### src/rtl/seg7_pkg.sv
// Shared constants for the adder result 7-segment display.
// Glyphs are {g,f,e,d,c,b,a}, active-low.
package seg7_pkg;

    typedef logic [2:0] digit_idx_t;

    localparam logic [6:0] SEG_BLANK = 7'h7F;

    localparam logic [6:0] HEX_GLYPH [16] = '{
        7'h40, 7'h79, 7'h24, 7'h30,
        7'h19, 7'h12, 7'h02, 7'h78,
        7'h00, 7'h10, 7'h08, 7'h03,
        7'h46, 7'h21, 7'h06, 7'h0E
    };

    localparam digit_idx_t DIG_A_HI   = 3'd7;
    localparam digit_idx_t DIG_A_LO   = 3'd6;
    localparam digit_idx_t DIG_B_HI   = 3'd5;
    localparam digit_idx_t DIG_B_LO   = 3'd4;
    localparam digit_idx_t DIG_BLANK  = 3'd3;
    localparam digit_idx_t DIG_COUT   = 3'd2;
    localparam digit_idx_t DIG_SUM_HI = 3'd1;
    localparam digit_idx_t DIG_SUM_LO = 3'd0;

endpackage

### src/rtl/seg7_result_display_hex.sv
// Combinational hex nibble to active-low 7-segment glyph.
module hex_to_7seg
    import seg7_pkg::*;
(
    input  logic [3:0] nibble,
    output logic [6:0] glyph
);

    assign glyph = HEX_GLYPH[nibble];

endmodule

### src/rtl/seg7_result_display.sv
// Latches adder operands/result on a button press and scans them
// in hex across the 8-digit multiplexed 7-segment display.
module seg7_result_display
    import seg7_pkg::*;
#(
    parameter int N               = 8,
    parameter int TICKS_PER_DIGIT = 100000
) (
    input  logic         clk,
    input  logic         rst_n,
    input  logic [N-1:0] a,
    input  logic [N-1:0] b,
    input  logic [N-1:0] sum,
    input  logic         cout,
    input  logic         btn_load,
    output logic [7:0]   an,
    output logic [6:0]   seg,
    output logic         dp,
    output logic         loaded
);

    localparam int TW = $clog2(TICKS_PER_DIGIT);

    if (N < 1 || N > 8) begin : g_bad_n
        $error("seg7_result_display: N must be 1..8");
    end

    logic [1:0]    sync_q;
    logic          edge_q;
    logic          load_pulse;
    logic [7:0]    snap_a;
    logic [7:0]    snap_b;
    logic [7:0]    snap_sum;
    logic          snap_cout;
    logic [TW-1:0] tick_cnt;
    logic          tick_wrap;
    digit_idx_t    d;
    logic [3:0]    nibble;
    logic          blank;
    logic [6:0]    glyph;

    assign load_pulse = sync_q[1] & ~edge_q;
    assign tick_wrap  = (tick_cnt == TW'(TICKS_PER_DIGIT - 1));

    always_comb begin
        nibble = 4'h0;
        blank  = 1'b0;
        unique case (d)
            DIG_A_HI:   nibble = snap_a[7:4];
            DIG_A_LO:   nibble = snap_a[3:0];
            DIG_B_HI:   nibble = snap_b[7:4];
            DIG_B_LO:   nibble = snap_b[3:0];
            DIG_BLANK:  blank  = 1'b1;
            DIG_COUT:   nibble = {3'b000, snap_cout};
            DIG_SUM_HI: nibble = snap_sum[7:4];
            DIG_SUM_LO: nibble = snap_sum[3:0];
            default:    blank  = 1'b1;
        endcase
        // Nothing meaningful to show until the first snapshot
        if (!loaded) blank = 1'b1;
    end

    hex_to_7seg u_hex (
        .nibble (nibble),
        .glyph  (glyph)
    );

    always_ff @(posedge clk) begin
        if (!rst_n) begin
            sync_q    <= 2'b00;
            edge_q    <= 1'b0;
            snap_a    <= 8'h00;
            snap_b    <= 8'h00;
            snap_sum  <= 8'h00;
            snap_cout <= 1'b0;
            loaded    <= 1'b0;
            tick_cnt  <= '0;
            d         <= '0;
            an        <= 8'hFF;
            seg       <= SEG_BLANK;
            dp        <= 1'b1;
        end else begin
            sync_q <= {sync_q[0], btn_load};
            edge_q <= sync_q[1];
            if (load_pulse) begin
                snap_a    <= 8'(a);
                snap_b    <= 8'(b);
                snap_sum  <= 8'(sum);
                snap_cout <= cout;
                loaded    <= 1'b1;
            end
            if (tick_wrap) begin
                tick_cnt <= '0;
                d        <= d + 3'd1;
            end else begin
                tick_cnt <= tick_cnt + TW'(1);
            end
            // an/seg/dp share one register stage so digits never ghost
            an  <= ~(8'b1 << d);
            seg <= blank ? SEG_BLANK : glyph;
            dp  <= ~(loaded && (d == DIG_B_LO || d == DIG_A_LO));
        end
    end

endmodule
### config.mk
export PLATFORM = asap7
export DESIGN_NAME = seg7_result_display
export DESIGN_NICKNAME = d
export VERILOG_FILES = /design/src/rtl/seg7_pkg.sv /design/src/rtl/seg7_result_display_hex.sv /design/src/rtl/seg7_result_display.sv
export SDC_FILE = /design/constraint.sdc
export NUM_CORES = 1
export LEC_CHECK = 0
export BUFFER_PORTS_ARGS = -buffer_cell BUFx2_ASAP7_75t_R
export CORE_MARGIN = 1
export CORE_UTILIZATION = 45
export CORNER = TC
export CTS_BUF_LIST = BUFx2_ASAP7_75t_R
export CTS_CLUSTER_SIZE = 10
export DETAILED_ROUTE_END_ITERATION = 6
export PLACE_DENSITY = 0.65
export SYNTH_ARGS = -nofsm -noshare
export SYNTH_HDL_FRONTEND = slang
export SYNTH_SLANG_ARGS = --single-unit
### constraint.sdc
# times in ps, capacitances in fF
create_clock -name clk -period 1020 [get_ports clk]
set_clock_uncertainty 5 [all_clocks]
set_input_delay 153 -clock clk [delete_from_list [all_inputs] [get_ports clk]]
set_output_delay 153 -clock clk [all_outputs]
set_load 10 [all_outputs]
==> flow_summary.yaml, run 1 <==
yosys:
  netlist_area_um2: 41.1
  synth.avg_cell_area_um2: 0.132
  synth_cells: 311
  synth_most_common_cell: "DFFHQNx1"
  synth_commonest_cells: "65 x DFFHQNx1, 37 x INVx1, 35 x NAND2x1"
  async_flop_share: 0
  yosys-top-cells-area: "DFFHQNx1 46%, OA211x2 9.1%, NAND2x1 7.4%, AND3x1 4.5%, INVx1 3.9%"
  synth_flop_cell: "DFFHQNx1"
  synth_top_area_cell: "DFFHQNx1"
  ys_seq_area_frac: 0.461
  synthesis.nets: 339
  synth-seq-cells: 65
  ys_warn_count: 1
  yosysUniqueCellTypes: 25
  synth_top_area_frac: 0.461
critical_path:
  cp_top_family: "simple AND/OR/NAND/NOR gates"
  rr_startpoint: "tick_cnt[0]"
  cp_slowest_cell: "OR5x1"
  worstPathMaxFanout: 6
  start_kind: "register"
  required_ps: 1065
  cp_cell_sequence: "OR5x1, OR5x1, OR4x1, OR3x1, OR3x1, XOR2x2, AND2x4"
  cp-end-kind: "register"
  crit_arrival_ps: 475
  critPathBufInv: 0
  critPathKind: "register to register"
  crit_start: "tick_cnt[0]"
  cpPeakStageDelay_ps: 73
sta:
  setup_viol: 0
  rsz0062_at_grt: "no"
  post-route-min-period_ps: 429
  period_share: 0.421
  timing.hold.ws_ps: 43.6
  hold_violations: 0
  final.setup.tns_ps: 0
  max_clock_freq_ghz: 2.33
  slew_violations: 0
  slew_headroom: 0.362
  tightestPinTransition_ps: 204
  setup_ws_ps: 591
finish:
  syn_to_final_growth_pct: 11.9
  n_fill_cell: 490
  multi_input_area_um2: 19.1
  post-route-util: 0.512
  n_antenna_cell: 0
  register_area_um2: 19.0
  final_cell_count_no_fill: 421
  nNetsFinal: 375
  drive_gt1_frac: 0.353
drt:
  final_antenna_net_count: 0
  drtIter0Drc: 99
  route.m4.wl_um: 59
  top_layer: "M5"
  wl_m3_um: 275
  routed_via_density: 6.46
  drtPass1Iterations: 4
  avgRoutedWirePerCell_um: 1.57
  vias: 2721
  totalWireLength_um: 660
  drt-m2-wl_um: 308
  route.detailed.drc: 0
floorplanning:
  fp.dieArea_um2: 134
  coreArea_um2: 89.8
  initial_core_util: 0.458
  die-width_um: 11.6
  die_y_um: 11.6
  rows: 35
  pin_count: 45
clocking:
  clock_latency_ps: 62
  cts_buffer_depth: 2
  hold_buffers: 0
  cts_tree: "done"
  cts_buffers: 9
  cts_root_buffer: "BUFx2"
  cts-resized-gates: 0
  cts.sinks: 65
  cts.htree.levels: 3
  cts_setup_buffers: 0
  path_clk_slew_ps: 31
placement:
  gp_congestion: 0.534
  placedCellCount: 406
  port-buffer-count: 44
  hpwl_um: 462
  place_ws_ps: 596
job:
  maxCapViolations: 0
hold_path:
  hold_class: "register to register"
  min-delay-start: "sync_q[0]"
grt:
  grt_max_degree: 42
  grt_pass1_wl_mm: 1.08
  track_usage: 0.0610
  grt_pass1_vias: 2428
  grt_overflow: 0
pwr:
  p_per_area_nw_per_um2: 2840
  ir_drop_mv: 0.959
  leakagePower_nw: 40.7
outcome:
  status: "finished clean"
## cell usage in the layout, fill, tap and decap left out, drive strengths merged, types with 3 or more instances in the layout
master,n
AO221,3
OA21,7
AND2,14
OR5,3
AND3,21
NAND2,35
OR2,4
XOR2,3
OR3,17
INV,42
BUF,55
AOI21,4
AO21,16
NOR2,4
AND4,3
DFFHQN,65
OA211,32
OR4,10
OAI21,8
## final timing paths
check                       to  slack (ps)  cells past startpoint
setup / recovery  tick_cnt[16]         591                      7
hold / removal       sync_q[1]          44                      1
setup reg to reg  tick_cnt[16]         591                      7
hold reg to reg      sync_q[1]          44                      1
## sequential cells by signal (all words and copies together), names as in the netlist
| name | flops |
|---|---|
| tick_cnt | 17 |
| an | 8 |
| snap_a | 8 |
| snap_b | 8 |
| snap_sum | 8 |
| seg | 7 |
| d | 3 |
| sync_q | 2 |
| dp | 1 |
| edge_q | 1 |
| loaded | 1 |
| snap_cout | 1 |
## metrics by stage
stage	area [um2]	power, W
detailed placement	45.0	0.0000967
CTS	46.0	0.000131
global route	46.0	0.000134
floorplan	41.1	0.0000938
finish	46.0	0.000130
global placement	45.0	0.0000966
## area by class of cell
| type | count | share of cell area |
|---|---|---|
| clock inverter | 5 | 0.00665 |
| sequential | 65 | 0.412 |
| inverter | 37 | 0.0352 |
| timing repair buffer | 45 | 0.0716 |
| multi-input combinational | 189 | 0.414 |
| clock buffer | 10 | 0.0158 |
| tap | 70 | 0.0444 |
## routing by layer
layer / GRT usage / vias to the layer above
M5: 0.0219 / 0
M7: 0 / -
M2: 0.157 / 1421
M6: 0 / 0
M3: 0.0991 / 139
M4: 0.0250 / 25
M1: - / 1136
## where the power goes
group          leakage (nW)  switching, W  internal [W]
logic                  25.5    0.00000692    0.00000708
clock network         0.964     0.0000259     0.0000112
registers              14.3    0.00000165     0.0000777
total                  40.7     0.0000345     0.0000960
## logic make-up after synthesis
logic type / synth area share
and+or+nand+nor: 0.244
AOI/OAI and AO/OA: 0.197
DFF: 0.461
buffers and inverters: 0.0752
xor gates and xnor gates: 0.0195
adders and majority gates: 0.00319
Note: power is estimated with default switching activity, not from simulation.
==> run 2, diff against run 1 <==
- clock period: 1020 -> 400 ps (I/O delays scaled with it)
==> flow_summary.yaml, run 2 (synthesized netlist as in run 1, its figures left out) <==
sta:
  rsz0062_at_grt: "no"
  slew_headroom: 0.736
  setup_viol: 0
  hold_violations: 0
  timing.hold.ws_ps: 18.5
  final.setup.tns_ps: 0
  slew_violations: 0
  post-route-min-period_ps: 371
  period_share: 0.927
  tightestPinTransition_ps: 84.4
  max_clock_freq_ghz: 2.70
grt:
  grt_pass1_wl_mm: 1.10
  grt_max_degree: 41
  track_usage: 0.0624
  grt_overflow: 0
  grt_pass1_vias: 2436
hold_path:
  hold_class: "input pin to register"
placement:
  port-buffer-count: 44
  gp_congestion: 0.527
  placedInstanceArea_um2: 45.7
  hpwl_um: 465
critical_path:
  crit_arrival_ps: 416
  start_kind: "register"
  required_ps: 445
  critPathKind: "register to register"
  worstPathMaxFanout: 5
  cp-end-kind: "register"
finish:
  n_antenna_cell: 0
  final_cell_mix: "65 x DFFHQNx1, 55 x BUFx2, 37 x INVx1"
  largest-register: "tick_cnt"
  final_common_cell: "DFFHQNx1"
  largest_reg_flops: 17
  register_area_um2: 19.0
  multi_input_area_um2: 19.1
  drive_gt1_frac: 0.371
  final_area_um2: 46.9
  n_fill_cell: 480
  nNetsFinal: 384
  syn_to_final_growth_pct: 14.0
drt:
  vias: 2699
  avgRoutedWirePerCell_um: 1.52
  drtIter0Drc: 77
  drtPass1Iterations: 4
  route.detailed.drc: 0
  final_antenna_net_count: 0
  totalWireLength_um: 655
  routed_via_density: 6.26
clocking:
  cts.htree.levels: 3
  cts-resized-gates: 0
  cts_buffer_depth: 2
  cts_setup_buffers: 0
  cts_root_buffer: "BUFx2"
  cts.sinks: 65
  clock_latency_ps: 63
  path_clk_slew_ps: 34
  cts_tree: "done"
  cts_buffers: 9
floorplanning:
  pin_count: 45
  coreArea_um2: 89.8
  initial_core_util: 0.458
  rows: 35
  fp.dieArea_um2: 134
  die_y_um: 11.6
  die-width_um: 11.6
pwr:
  ir_drop_mv: 1.88
  leakagePower_nw: 42.6
  p_per_area_nw_per_um2: 7130
  power_w: 0.000334
outcome:
  status: "finished clean"
job:
  maxCapViolations: 0
## run 2: area by class of cell
cell class | count | share of cell area
clock buffers | 10 | 0.0155
clock inverters | 6 | 0.00746
multi-input cells | 189 | 0.407
repair buffers | 54 | 0.0880
well taps | 70 | 0.0435
inverters | 37 | 0.0345
flip-flops and latches | 65 | 0.404
## run 2: per-layer routing
metal / GRT usage / vias to the layer above / wire (um)
M7: 0 / - / 0
M2: 0.155 / 1406 / 286
M4: 0.0279 / 24 / 66
M3: 0.103 / 114 / 279
M1: - / 1155 / -
M6: 0 / 0 / 0
M5: 0.0249 / 0 / 23
## run 2: final timing paths
path	startpoint	endpoint	slack, ps	cells after the start
worst min-delay path	sum[0]	snap_sum[0]	19	2
worst max register to register	tick_cnt[0]	tick_cnt[16]	29	7
worst max-delay path	tick_cnt[0]	tick_cnt[16]	29	7
worst min register to register	sync_q[0]	sync_q[1]	42	1
## run 2: timing repair
item                                    CTS  global route
endpoints found under the hold margin     0             1
endpoints found under the setup margin    0             0
hold buffers                              0             1
## run 2: power breakdown
group | leakage (nW) | internal (W) | switching [W]
Sequential | 14.3 | 0.000198 | 0.00000402
Clock | 0.989 | 0.0000287 | 0.0000674
Combinational | 27.3 | 0.0000184 | 0.0000178
## run 2: through the flow
| stage | cells | utilization | setup WS (ps) |
|---|---|---|---|
| after global routing | 431 | 0.522 | 15.9 |
| final | 431 | 0.522 | 29.3 |
| after floorplan | 311 | - | 5.95 |
| after global placement | 414 | 0.509 | 35.1 |
| after CTS | 430 | 0.521 | 29.4 |
| after detailed placement | 414 | 0.509 | 32.7 |
## run 2: worst max-delay path, stage by stage, from the launching register on
cell      delay (ps)
DFFHQNx1          73
OR5x1             50
OR5x1             44
OR4x1             46
OR3x1             48
OR3x1             39
XOR2x2            36
AND2x4            18
==> run 3, diff against run 2 <==
- PLACE_DENSITY: 0.65 -> 0.64
- SYNTH_HIERARCHICAL: not set -> 1
- SYNTH_MINIMUM_KEEP_SIZE: not set -> 0
==> flow_summary.yaml, run 3 <==
finish:
  register_area_um2: 19.0
  final_cell_mix: "65 x DFFHQNx1, 54 x BUFx2, 43 x INVx1"
  syn_to_final_growth_pct: 12.1
  n_fill_cell: 536
  n_antenna_cell: 0
  largest_reg_flops: 17
  final_common_cell: "DFFHQNx1"
  largest-register: "tick_cnt"
  drive_gt1_frac: 0.396
  post-route-util: 0.515
  multi_input_area_um2: 20.7
  nNetsFinal: 402
placement:
  port-buffer-count: 44
  gp_congestion: 0.510
  hpwl_um: 520
drt:
  drtPass1Iterations: 3
  vias: 2827
  totalWireLength_um: 704
  routed_via_density: 6.27
  drtIter0Drc: 47
  avgRoutedWirePerCell_um: 1.56
  final_antenna_net_count: 0
  route.detailed.drc: 0
yosys:
  synth_simple_gate_area_frac: 0.233
  synth.avg_cell_area_um2: 0.131
  synth_most_common_cell: "DFFHQNx1"
  synth_top_area_cell: "DFFHQNx1"
  synth-seq-cells: 65
  synth_commonest_cells: "65 x DFFHQNx1, 43 x INVx1, 33 x OA211x2"
  ys_seq_area_frac: 0.434
  synth_cells: 334
  synth_comb_area_leader: "simple AND/OR/NAND/NOR gates"
  yosys.area_share.xor_xnor: 0.0147
  synth_compound_area_frac: 0.224
  synthesis.nets: 362
  synth_top_area_frac: 0.434
  ys_warn_count: 33
  yosysUniqueCellTypes: 33
  async_flop_share: 0
  synthAdderAreaFrac: 0.00301
  yosys-top-cells-area: "DFFHQNx1 43%, OA211x2 8.8%, NAND2x1 5.6%, AO21x1 5.2%, INVx1 4.3%"
  netlist_area_um2: 43.6
  synth_flop_cell: "DFFHQNx1"
sta:
  hold_violations: 0
  period_share: 0.940
  slew_headroom: 0.699
  final.setup.tns_ps: 0
  max_clock_freq_ghz: 2.66
  setup_viol: 0
  tightestPinTransition_ps: 96.3
  rsz0062_at_grt: "no"
  post-route-min-period_ps: 376
  slew_violations: 0
floorplanning:
  die_y_um: 11.8
  pin_count: 45
  rows: 36
  die-width_um: 11.8
  coreArea_um2: 95.0
  fp.dieArea_um2: 140
  initial_core_util: 0.459
critical_path:
  critPathKind: "register to register"
  cp-end-kind: "register"
  path_common_cell: "INVx1"
  cpPeakStageDelay_ps: 91
  start_kind: "register"
  required_ps: 457
  cp_top_family: "compound AO/OA/AOI/OAI gates"
  cp_slowest_cell: "DFFHQNx1"
  worstPathMaxFanout: 12
  cp_cell_sequence: "INVx1, AND3x1, AO21x1, AO221x1, INVx1, AND2x2, AO32x1, AO21x2, OR2x2"
  crit_arrival_ps: 433
  critPathBufInv: 2
grt:
  grt_pass1_wl_mm: 1.21
  grt_overflow: 0
  track_usage: 0.0686
  grt_pass1_vias: 2764
  grt_max_degree: 34
pwr:
  leakagePower_nw: 45.0
  p_per_area_nw_per_um2: 6990
  ir_drop_mv: 1.88
outcome:
  status: "finished clean"
clocking:
  cts_tree: "done"
  path_clk_slew_ps: 34
  cts_setup_buffers: 0
  clock_latency_ps: 65
  cts_buffers: 9
  cts.sinks: 65
  cts_buffer_depth: 2
  cts-resized-gates: 0
  cts.htree.levels: 3
  cts_root_buffer: "BUFx2"
job:
  maxCapViolations: 0
hold_path:
  hold_class: "input pin to register"
## run 3: cell type report
type / instances / area share
multi-input cells: 200 / 0.424
clock inverters: 7 / 0.00984
repair buffers: 53 / 0.0814
inverters: 45 / 0.0414
clock buffers: 9 / 0.0134
flip-flops and latches: 65 / 0.387
well taps: 72 / 0.0429
## run 3: power breakdown
group,total [W],internal [W],switching (W),leakage [nW]
clock,0.0000993,0.0000284,0.0000710,1.10
sequential,0.000202,0.000198,0.00000410,14.3
combinational,0.0000404,0.0000209,0.0000194,29.6
## run 3: cells by family after synthesis
group | count (synthesis)
and+or+nand+nor | 107
AOI/OAI and AO/OA | 88
xor gates and xnor gates | 4
DFF | 65
buffers and inverters | 69
adders and majority gates | 1
## run 3: path summary, 6_finish.rpt
path / start / to / slack (ps) / depth (start not counted)
worst min register to register: sync_q[0] / sync_q[1] / 44 / 1
worst max-delay path: d[0] / seg[0] / 24 / 9
worst max register to register: d[0] / seg[0] / 24 / 9
worst min-delay path: a[3] / snap_a[3] / 16 / 2
## run 3: metal layers
metal,vias to the layer above,GRT usage,routed length [um]
M7,-,0,0
M6,0,0,0
M5,0,0.0377,32
M4,32,0.0282,55
M3,117,0.125,327
M2,1469,0.149,289
M1,1209,-,-
## run 3: metrics by stage
stage	cells	hold WS, ps	cell area (um2)	worst slack [ps]	total power (W)
floorplan	334	43.9	43.6	64.4	0.000244
global placement	434	44.3	47.7	40.0	0.000251
detailed placement	434	44.2	47.7	33.9	0.000251
CTS	450	0.514	48.8	28.2	0.000344
global route	451	7.52	48.9	13.5	0.000354
finish	451	16.1	48.9	23.9	0.000342
## run 3: repair_timing
item,in CTS,in global routing
endpoints found under the hold margin,0,1
hold buffers,0,1
endpoints found under the setup margin,0,0
